### src/rtl/lcd_bus_if.sv
// lcd_bus_if: HD44780-style character-LCD bus as driven by the system
interface lcd_bus_if;
    logic [7:0] LCD_DATA;
    logic       LCD_RS;
    logic       LCD_RW;
    logic       LCD_EN;
    logic       LCD_ON;
    modport master (output LCD_DATA, LCD_RS, LCD_RW, LCD_EN, LCD_ON);
    modport slave  (input  LCD_DATA, LCD_RS, LCD_RW, LCD_EN, LCD_ON);
endinterface

### src/rtl/lcd_bus_decoder.sv
// lcd_bus_decoder: samples the LCD bus, decodes writes and keeps a 2x16 shadow of display RAM
module lcd_bus_decoder #(
    parameter logic [7:0] CLEAR_CHAR = 8'h20
) (
    input  logic       SYS_clk,
    input  logic       SYS_rst,
    lcd_bus_if.slave   bus,
    input  logic [4:0] rd_addr,
    output logic [7:0] rd_char,
    output logic [6:0] ac,
    output logic       disp_on,
    output logic       cursor_on,
    output logic       blink_on,
    output logic       entry_inc,
    output logic       busy,
    output logic       cmd_strobe,
    output logic [7:0] last_byte,
    output logic       overrun
);
    typedef enum logic {IDLE, CLEAR} state_t;
    typedef struct packed {
        logic [7:0] data;
        logic       rs;
        logic       rw;
        logic       en;
        logic       on;
    } samp_t;

    samp_t      sa, sb;
    state_t     state, state_nx;
    logic [4:0] clr_idx;
    logic [7:0] shadow [32];
    logic [7:0] d;
    logic       valid, accept;
    logic [6:0] ac_nx;
    logic       disp_nx, cursor_nx, blink_nx, inc_nx, ovr_nx;
    logic       wr_en;
    logic [4:0] wr_idx;
    logic [7:0] wr_data;

    // Steps the DDRAM address, hopping between the two 16-column lines
    function automatic logic [6:0] step(input logic [6:0] a, input logic up);
        return up ? ((a[3:0] == 4'hF) ? {~a[6], 6'h00} : a + 7'd1)
                  : ((a[3:0] == 4'h0) ? {~a[6], 2'b00, 4'hF} : a - 7'd1);
    endfunction

    assign busy = (state == CLEAR);

    always_comb begin
        d         = sb.data;
        valid     = sb.en & ~sa.en & sb.on & ~sb.rw;
        accept    = valid & ~busy;
        state_nx  = (busy && clr_idx == 5'd31) ? IDLE : state;
        ac_nx     = ac;
        disp_nx   = disp_on;
        cursor_nx = cursor_on;
        blink_nx  = blink_on;
        inc_nx    = entry_inc;
        ovr_nx    = overrun | (valid & busy);
        wr_en     = busy;
        wr_idx    = clr_idx;
        wr_data   = CLEAR_CHAR;
        if (accept) begin
            if (sb.rs) begin
                wr_en   = 1'b1;
                wr_idx  = {ac[6], ac[3:0]};
                wr_data = d;
                ac_nx   = step(ac, entry_inc);
            end else if (d[7]) begin
                if (d[5:4] == 2'b00) ac_nx = d[6:0];
                else ovr_nx = 1'b1;
            end else if (d[6:5] == 2'b00) begin
                if (d[4]) begin
                    if (!d[3]) ac_nx = step(ac, d[2]);
                end else if (d[3]) {disp_nx, cursor_nx, blink_nx} = d[2:0];
                else if (d[2]) inc_nx = d[1];
                else if (d[1]) ac_nx = 7'h00;
                else if (d[0]) begin
                    state_nx = CLEAR;
                    ac_nx    = 7'h00;
                    inc_nx   = 1'b1;
                end
            end
        end
    end

    always_ff @(posedge SYS_clk or posedge SYS_rst)
        if (SYS_rst) begin
            sa         <= '0;
            sb         <= '0;
            state      <= IDLE;
            clr_idx    <= 5'd0;
            ac         <= 7'h00;
            disp_on    <= 1'b0;
            cursor_on  <= 1'b0;
            blink_on   <= 1'b0;
            entry_inc  <= 1'b1;
            overrun    <= 1'b0;
            cmd_strobe <= 1'b0;
            last_byte  <= 8'h00;
        end else begin
            sa         <= {bus.LCD_DATA, bus.LCD_RS, bus.LCD_RW, bus.LCD_EN, bus.LCD_ON};
            sb         <= sa;
            state      <= state_nx;
            clr_idx    <= busy ? clr_idx + 5'd1 : 5'd0;
            ac         <= ac_nx;
            disp_on    <= disp_nx;
            cursor_on  <= cursor_nx;
            blink_on   <= blink_nx;
            entry_inc  <= inc_nx;
            overrun    <= ovr_nx;
            cmd_strobe <= accept;
            last_byte  <= accept ? d : last_byte;
        end

    always_ff @(posedge SYS_clk or posedge SYS_rst)
        if (SYS_rst) begin
            for (int i = 0; i < 32; i++) shadow[i] <= CLEAR_CHAR;
            rd_char <= CLEAR_CHAR;
        end else begin
            if (wr_en) shadow[wr_idx] <= wr_data;
            rd_char <= shadow[rd_addr];
        end
endmodule

### src/flat_wrapper.sv
// flat-port wrapper written by rule: the top's interface ports become plain ports
module lcd_bus_decoder_flat 
#(
    parameter logic [7:0] CLEAR_CHAR = 8'h20
)
  (SYS_clk, SYS_rst, rd_addr, rd_char, ac, disp_on, cursor_on, blink_on, entry_inc, busy, cmd_strobe, last_byte, overrun, bus_LCD_DATA, bus_LCD_RS, bus_LCD_RW, bus_LCD_EN, bus_LCD_ON);
  lcd_bus_if bus_i ();
  input  logic SYS_clk;
  input  logic SYS_rst;
  input  logic [4:0] rd_addr;
  output logic [7:0] rd_char;
  output logic [6:0] ac;
  output logic disp_on;
  output logic cursor_on;
  output logic blink_on;
  output logic entry_inc;
  output logic busy;
  output logic cmd_strobe;
  output logic [7:0] last_byte;
  output logic overrun;
  input wire logic [$bits(bus_i.LCD_DATA)-1:0] bus_LCD_DATA;
  input wire logic [$bits(bus_i.LCD_RS)-1:0] bus_LCD_RS;
  input wire logic [$bits(bus_i.LCD_RW)-1:0] bus_LCD_RW;
  input wire logic [$bits(bus_i.LCD_EN)-1:0] bus_LCD_EN;
  input wire logic [$bits(bus_i.LCD_ON)-1:0] bus_LCD_ON;
  assign bus_i.LCD_DATA = bus_LCD_DATA;
  assign bus_i.LCD_RS = bus_LCD_RS;
  assign bus_i.LCD_RW = bus_LCD_RW;
  assign bus_i.LCD_EN = bus_LCD_EN;
  assign bus_i.LCD_ON = bus_LCD_ON;
  lcd_bus_decoder #(.CLEAR_CHAR(CLEAR_CHAR)) u_core (.SYS_clk(SYS_clk), .SYS_rst(SYS_rst), .bus(bus_i), .rd_addr(rd_addr), .rd_char(rd_char), .ac(ac), .disp_on(disp_on), .cursor_on(cursor_on), .blink_on(blink_on), .entry_inc(entry_inc), .busy(busy), .cmd_strobe(cmd_strobe), .last_byte(last_byte), .overrun(overrun));
endmodule
### config.mk
export PLATFORM = ihp-sg13g2
export DESIGN_NAME = lcd_bus_decoder_flat
export DESIGN_NICKNAME = d
export VERILOG_FILES = /design/src/rtl/lcd_bus_if.sv /design/src/rtl/lcd_bus_decoder.sv /design/src/flat_wrapper.sv
export SDC_FILE = /design/constraint.sdc
export NUM_CORES = 1
export LEC_CHECK = 0
export ABC_AREA = 1
export BUFFER_PORTS_ARGS = -buffer_cell sg13g2_buf_4
export CORE_MARGIN = 25
export CORE_UTILIZATION = 50
export CTS_CLUSTER_DIAMETER = 100
export DETAILED_ROUTE_END_ITERATION = 10
export PLACE_DENSITY = 0.66
export SKIP_LAST_GASP = 1
export SLEW_MARGIN = 20
export SYNTH_ARGS = -nofsm -noshare
export SYNTH_HDL_FRONTEND = slang
export SYNTH_SLANG_ARGS = --single-unit
### constraint.sdc
create_clock -name SYS_clk -period 18.3 [get_ports SYS_clk]
set_input_delay 3.66 -clock SYS_clk [delete_from_list [all_inputs] [get_ports SYS_clk]]
set_output_delay 3.66 -clock SYS_clk [all_outputs]
set_load 0.01 [all_outputs]
Word-level counts from Yosys, hierarchy flattened
Index checks and enable logic that the tools add are counted.
- add/sub/neg operators: 3
- multipliers: 0
- divide/modulo/power cells: 0
- $lt $le $gt $ge: 3
- eq/ne operators: 6
- shift operators: 0
- mux-type cells: 44
- bitwise gates (word level): 16
- reductions and logical operators: 11
- operators with widths (operator ; count):
    256-bit bitwise mux ; 1
    7-bit two-way mux ; 14
    8-bit binary-select mux with 5-bit select ; 1
    8-bit demux with 5-bit select ; 1
    8-bit two-way mux ; 5
    1-bit two-way mux ; 19
    5-bit two-way mux ; 3
    6-bit >= comparator, second input constant ; 2
    5-bit NOT with 6-bit output ; 2
    6-bit AND reduction ; 2
    1-bit NOT ; 8
    8-bit AND reduction ; 1
    7-bit by 1-bit adder with 7-bit output, second input constant ; 1
    7-bit by 1-bit subtractor with 7-bit output, second input constant ; 1
    6-bit by 1-bit < comparator with 1-bit output, second input constant ; 1
    5-bit by 1-bit adder with 5-bit output, second input constant ; 1
    1-bit AND ; 5
    5-bit == test, second input constant ; 1
    5-bit nonzero test ; 1
    4-bit == test, second input constant ; 1
    2-bit zero test ; 2
    4-bit zero test ; 1
    4-bit by 2-bit inequality test with 1-bit output, second input constant ; 1
    3-bit by 2-bit inequality test with 1-bit output, second input constant ; 1
    other kinds (6) ; 7
- register bits: 315
- latch bits: 0
- memory bits (writable): 0
- memory bits (read-only): 0
- input port bits: 19
- output and inout bits: 30
- logic and storage cells: 136
- memories: 0

Logic depth before layout (Yosys ltp)
Gate-level depths: netlist of the first run.
- word-level depth: 12
- depth in mapped cells: 13
- depth with buffers taken out: 10

Least setup slack after synthesis of the first run
OpenSTA, ideal clock, no wires.
- kind: input to register
- start: input rd_addr[2]
- end: register u_core.rd_char[5]
- setup time: 118 ps
- arrival: 4446 ps
- required time: 18182 ps
- slack: 13736 ps
- stages on the path: 9
- buffers on the path: 4
- cell sequence: buf_1 -> buf_2 -> buf_2 -> buf_1 -> o21ai_1 -> nand3_1 -> nand3_1 -> nand3_1 -> nand2_1
- word-level cells in the longest chain between the ends: 4
- ends and longest elaborated chain (what ; RTL line ; text):
    start, declared ; flat_wrapper.sv:10 ; input logic [4:0] rd_addr;
    5-bit NOT with 6-bit output (not written as such) ; lcd_bus_decoder.sv:122 ; rd_char <= shadow[rd_addr];
    8-bit binary-select mux with 5-bit select ; lcd_bus_decoder.sv:122 ;
    8-bit two-way mux (not written as such) (2 in series) ; lcd_bus_decoder.sv:122 ;
    end signal, assigned ; lcd_bus_decoder.sv:122 ;
    end, declared ; lcd_bus_decoder.sv:9 ; output logic [7:0] rd_char,
No other way between the ends. The select of a mux whose other input is x is not followed.
A chain may end at the register's enable or synchronous reset.

==> results of run 1 <==
[cell type report]
type	instances	area [um2]
Inverter	119	658.6
Sequential cell	315	15430
Timing Repair Buffer	296	2497
Multi-Input combinational cell	1408	11780
Fill cell	3290	26790
Clock buffer	50	2072
[cells by family (layout without fill, tap and decap cells)]
group	after synthesis	after routing	share of synthesized area, %
compound gates	205	205	6.203
xor+xnor	4	4	0.1925
flops	315	315	51.17
simple gates	1199	1199	32.66
buf+inv	269	465	9.771
[final timing paths]
kind | cells past startpoint | end | startpoint | slack, ns
worst min-delay path | 0 | u_core.d[4] | u_core.sa[8] | 0.19
worst min register to register | 0 | u_core.d[4] | u_core.sa[8] | 0.19
worst max-delay path | 10 | u_core.d[2] | SYS_rst | 12.82
worst max register to register | 15 | u_core.shadow[26] | u_core.busy | 15.61
max in group SYS_clk | 14 | u_core.rd_char[3] | rd_addr[2] | 13.22
min in group asynchronous | 2 | u_core.shadow[3] | SYS_rst | 3.68
[flip-flops by register name (all words and copies together) (netlist names)]
register	cells
u_core.clr_idx	5
u_core.blink_on	1
u_core.overrun	1
u_core.last_byte	8
u_core.ac	7
u_core.busy	1
u_core.sa	12
u_core.shadow	256
u_core.disp_on	1
u_core.d	8
u_core.entry_inc	1
u_core.cmd_strobe	1
u_core.rd_char	8
u_core.cursor_on	1
u_core.sb	4
[placed cells by master, fill, tap and decap left out, types with 3 or more instances in the layout]
cell      instances
nand2_1         611
nand3_1         408
dfrbpq_1        315
buf_1           248
inv_1           115
o21ai_1         104
a21oi_1          95
nand2b_1         86
buf_4            48
nand2_2          42
buf_16           41
nor2_1           26
buf_8             9
nor2b_2           8
nor3_1            7
a22oi_1           6
nor2_2            5
xnor2_1           4
inv_2             3
nor2b_1           3
[stage by stage]
stage	util [%]	setup WS, ns	hold WS (ns)	instance area [um2]	cells
2_1_floorplan	-	9.122	0.1836	30160	1992
6_report	54.77	12.82	0.1879	32440	2188
5_1_grt	54.77	12.68	0.1937	32440	2188
3_5_place_dp	51.27	12.45	0.1842	30360	2138
3_3_place_gp	51.27	12.52	0.1844	30360	2138
4_1_cts	54.77	12.81	0.1882	32440	2188
[layer usage]
metal	part of all wire [%]	global-route usage, %	vias to the layer above
Metal1	-	-	7115
Metal2	50	21.66	6453
Metal3	46	15.13	343
Metal4	3.6	0.1692	7
Metal5	0.028	0	-
[power by group through the flow]
stage	logic, mW	clock network (mW)	registers (mW)
floorplan	0.0482	0	0.974
global route	0.0917	0.592	0.954
global placement	0.0810	0	0.960
detailed placement	0.0818	0	0.960
CTS	0.0825	0.565	0.953
finish	0.0820	0.565	0.953
==> out/summary.txt, run 1 <==
Die Span Y = 295.6 um
number of clock sinks = 315
CP top delay family = buffers and inverters
Tcrit/Tclk final = 29.95%
Power Dens Cells = 49.32 mW/mm2
# nets final = 2208
area of the core = 0.05922 mm2
post-CTS setup buffer count = 0
Max Slew Vio Count = 0
Synth top cells by count = nand2_1 (611), nand3_1 (408), dfrbpq_1 (315)
count leader, synth = nand2_1
gr usage total = 9.082%
Yosys cell types = 25
First-pass DRT Iterations = 7
wire length on Metal4 = 2252 um
CTS tree = done
Peak VDD IR = 1.235 mV
clock skew after layout = 0.01165 ns
Final Power = 1.600 mW
final WL = 61810 um
first-pass GRT wire length = 95470 um
pin count of the biggest net entering global routing = 9
main flop type after synthesis = dfrbpq_1
status = completed
Rows = 64
CP most frequent cell = buf_1
Seq pwr share = 59.6%
critical path arrival = 5.61 ns
Clock transition at path regs = 0.03 ns
area grow syn2layout = 7.563%
hpwl dp = 46850 um
Setup crit end kind = asynchronous set/reset pin
CP cell instances = buf_4 -> inv_1 -> buf_1 -> buf_1 -> buf_1 -> buf_1 -> buf_1 -> buf_1 -> buf_1 -> buf_1
tap cell count = 0
root buffer cell = buf_8
Vias/cell = 6.361
initial antenna violation count = 0
register area share after synthesis = 51.17%
Ant. Diodes = 0
chip width = 295.6 um
synthesized area = 0.03016 mm2
min-delay worst type = register to register
CP Buf/Inv Count = 10
required time worst endpoint = 18.43 ns
gr ovfl total = 0
Metal2 WL = 31090 um
Yosys Warn Count = 1
Final ANT Viol Nets = 0
Combinational Power Share = 5.1%
Yosys reg bits = 315
worst-path fanout max = 8
Setup-failing EPs final = 0
initial core utilization = 50.92%
Synth Area per Inst = 15.14 um2
CP max stage cell = buf_1
Mapped Nets = 2011
Num CTS Buffers = 49
DRC = 0
die area = 0.08737 mm2
share of layout cells above drive strength 1 = 7.221%
H-Tree Depth = 3
crit start category = primary input
wire per inst = 28.25 um
synth top area cells = dfrbpq_1 (51%), nand2_1 (15%), nand3_1 (12%)
Max transition margin = 78.36%
internal power = 1.336 mW
RSZ-0062 raised after global routing = no
Mapped Cells = 1992
clk buf depth = 3
PortBufs = 48
max-fanout violation count = 0
area fraction of the dominant cell type after synthesis = 51.17%
Synth area leader = dfrbpq_1
IO Pins = 49
final hold violation count = 0
Psw = 262.2 uW
fin crit period = 5.481 ns
vias in the first global route = 13820
Net Sw Frac = 16.39%
share of total power in the clock network = 35.3%
Max Cap Viol = 0
Clk Latency, worst-skew pair = 0.31 ns
LEAKAGE = 1838 nW
routed length on Metal3 = 28440 um
cts-stage hold buffer count = 0
Crit Path Class = primary input to asynchronous set/reset pin
Placer Congestion = 0.4859
post_cts resized = 0
worst-margin pin slew = 0.5427 ns
CP max stage delay = 0.24 ns
Max Clock Freq = 182.4 MHz
via count = 13920
TNS Setup = 0 ns
Starting DRT DRC Count = 804
No activity file was read; power rests on OpenSTA's default activity.
==> inputs of run 2 (changes only) <==
clock period = 5.65 ns   (was 18.3 ns; I/O delays follow)
==> out/summary.txt, run 2 (same netlist as run 1, synthesis figures left out) <==
Placed Area = 0.03039 mm2 (was 0.03036 mm2)
Clock transition at path regs = 0.03 ns (about the same)
CP max stage delay = 0.19 ns (was 0.24 ns)
via count = 13910 (was 13920)
critical path arrival = 2.66 ns (was 5.61 ns)
Max Clock Freq = 406.3 MHz
initial core utilization = 50.92% (unchanged)
Placer Congestion = 0.4936 (was 0.4859)
Critical R2R Capture = u_core.shadow[24] (was u_core.shadow[26])
gr ovfl total = 0 (unchanged)
Die Span Y = 295.6 um (unchanged)
biggest regs = u_core.shadow (256), u_core.sa (12) (unchanged)
Max Slew Vio Count = 0 (unchanged)
final WL = 62130 um (was 61810 um)
Power Dens Cells = 159.1 mW/mm2 (was 49.32 mW/mm2)
share of layout cells above drive strength 1 = 7.296% (was 7.221%)
multi-input logic area = 0.01178 mm2 (unchanged)
CTS tree = done (unchanged)
Crit Path Class = primary input to register (was primary input to asynchronous set/reset pin)
CP most frequent cell = buf_1 (unchanged)
chip width = 295.6 um (unchanged)
crit start category = primary input (unchanged)
routed length on Metal3 = 27700 um (was 28440 um)
Peak VDD IR = 3.639 mV (was 1.235 mV)
First-pass DRT Iterations = 4 (was 7)
wire per inst = 28.33 um (was 28.25 um)
Top reg by flops = u_core.shadow (unchanged)
max-fanout violation count = 0 (unchanged)
hpwl dp = 46880 um (was 46850 um)
fin crit period = 2.461 ns
Num CTS Buffers = 49 (unchanged)
Clk Latency, worst-skew pair = 0.31 ns (about the same)
most frequent cells in the layout = nand2_1 (611), nand3_1 (408), dfrbpq_1 (315), buf_1 (252), inv_1 (114) (was nand2_1 (611), nand3_1 (408), dfrbpq_1 (315), buf_1 (248), inv_1 (115))
RR Startpoint = u_core.busy (unchanged)
root buffer cell = buf_8 (unchanged)
Filler Cell Count = 3367 (was 3290)
Rows = 64 (unchanged)
Min Hold Slack = 0.1892 ns (was 0.1879 ns)
Min-Delay Path Depth = 0 (unchanged)
die area = 0.08737 mm2 (unchanged)
storage element area = 0.01543 mm2 (unchanged)
Setup-failing EPs final = 0 (unchanged)
clk buf depth = 3 (unchanged)
PortBufs = 48 (unchanged)
area grow syn2layout = 7.617% (was 7.563%)
clock skew after layout = 0.01006 ns (was 0.01165 ns)
DRC = 0 (unchanged)
wire length on Metal4 = 2704 um (was 2252 um)
commonest non-fill, non-tap cell in the layout = nand2_1 (unchanged)
post-CTS setup buffer count = 0 (unchanged)
gr usage total = 9.165% (was 9.082%)
pin count of the biggest net entering global routing = 9 (unchanged)
reg2reg path depth = 15 (unchanged)
Max transition margin = 78.99% (was 78.36%)
H-Tree Depth = 3 (unchanged)
RSZ-0062 raised after global routing = no (unchanged)
Metal2 WL = 31690 um (was 31090 um)
Max Cap Viol = 0 (unchanged)
Largest register FFs = 256 (unchanged)
IO Pins = 49 (unchanged)
TNS Setup = 0 ns (unchanged)
post_cts resized = 0 (unchanged)
status = completed (unchanged)
area of the core = 0.05922 mm2 (unchanged)
Starting DRT DRC Count = 859 (was 804)
tap cell count = 0 (unchanged)
LEAKAGE = 1822 nW (was 1838 nW)
Worst Hold End = u_core.d[6] (was u_core.d[4])
worst-path fanout max = 7 (was 8)
min-delay worst type = register to register (unchanged)
Setup crit end kind = register (was asynchronous set/reset pin)
vias in the first global route = 14130 (was 13820)
# nets final = 2212 (was 2208)
required time worst endpoint = 5.85 ns (was 18.43 ns)
Reg2Reg Setup Slack = 3.32 ns (was 15.61 ns)
min-delay src = u_core.sa[10] (was u_core.sa[8])
first-pass GRT wire length = 96480 um (was 95470 um)
cts-stage hold buffer count = 0 (unchanged)
initial antenna violation count = 0 (unchanged)
Final ANT Viol Nets = 0 (unchanged)
Tcrit/Tclk final = 43.56%
worst-margin pin slew = 0.5269 ns (was 0.5427 ns)
final hold violation count = 0 (unchanged)
CP max stage cell = buf_1 (unchanged)
number of clock sinks = 315 (unchanged)
Ant. Diodes = 0 (unchanged)
CP cell instances = buf_4 -> buf_1 -> buf_1 -> buf_1 -> buf_1 -> buf_1 -> buf_1 -> a21oi_1 -> o21ai_1 -> nand3_1 -> nand3_1 -> nand2_1 -> nand2_1 -> nand2_1 (was buf_4 -> inv_1 -> buf_1 -> buf_1 -> buf_1 -> buf_1 -> buf_1 -> buf_1 -> buf_1 -> buf_1)
fin area = 0.03245 mm2 (was 0.03244 mm2)
Vias/cell = 6.342 (was 6.361)
post-layout util = 54.80% (was 54.77%)
==> run 2: worst max path at each step <==
stage,slack (ns),cells after the start,startpoint,end
global placement,2.94,12,rd_addr[0],u_core.rd_char[5]
detailed placement,2.90,12,rd_addr[0],u_core.rd_char[5]
finish,3.19,14,rd_addr[2],u_core.rd_char[6]
global route,3.08,12,rd_addr[0],u_core.rd_char[5]
CTS,3.23,12,rd_addr[0],u_core.rd_char[5]
floorplan,1.63,1,SYS_rst,u_core.ac[0]
==> run 2: area by class of cell <==
cell class	count	share of cell area (%)
clock buffers	50	6.318
inverters	119	2.035
repair buffers	300	7.783
clock inverters	1	0.02236
multi-input cells	1408	36.29
flip-flops and latches	315	47.55
==> run 2: through the flow <==
stage	total power, mW	instances	setup WS (ns)
4_1_cts	5.168	2193	3.233
5_1_grt	5.278	2193	3.084
3_5_place_dp	3.376	2142	2.903
6_report	5.163	2193	3.189
2_1_floorplan	3.282	1992	1.631
3_3_place_gp	3.374	2142	2.941
==> run 2: metal layers <==
layer,GRT usage (%),vias to the layer above,share of wire (%)
Metal5,0,-,0.058
Metal4,0.3578,5,4.4
Metal3,14.63,328,45
Metal2,22.49,6462,51
Metal1,-,7112,-
==> run 2: power by group <==
part	internal (mW)	total (mW)	switching [mW]
Sequential	3.06	3.09	0.0243
Combinational	0.0960	0.265	0.168
Clock	1.16	1.81	0.654
==> run 2: worst max-delay path: cells and delay by family <==
family                 cells  cell delay [ns]
and+or+nand+nor            5             0.30
buffers and inverters      7             1.07
AOI/OAI and AO/OA          2             0.14
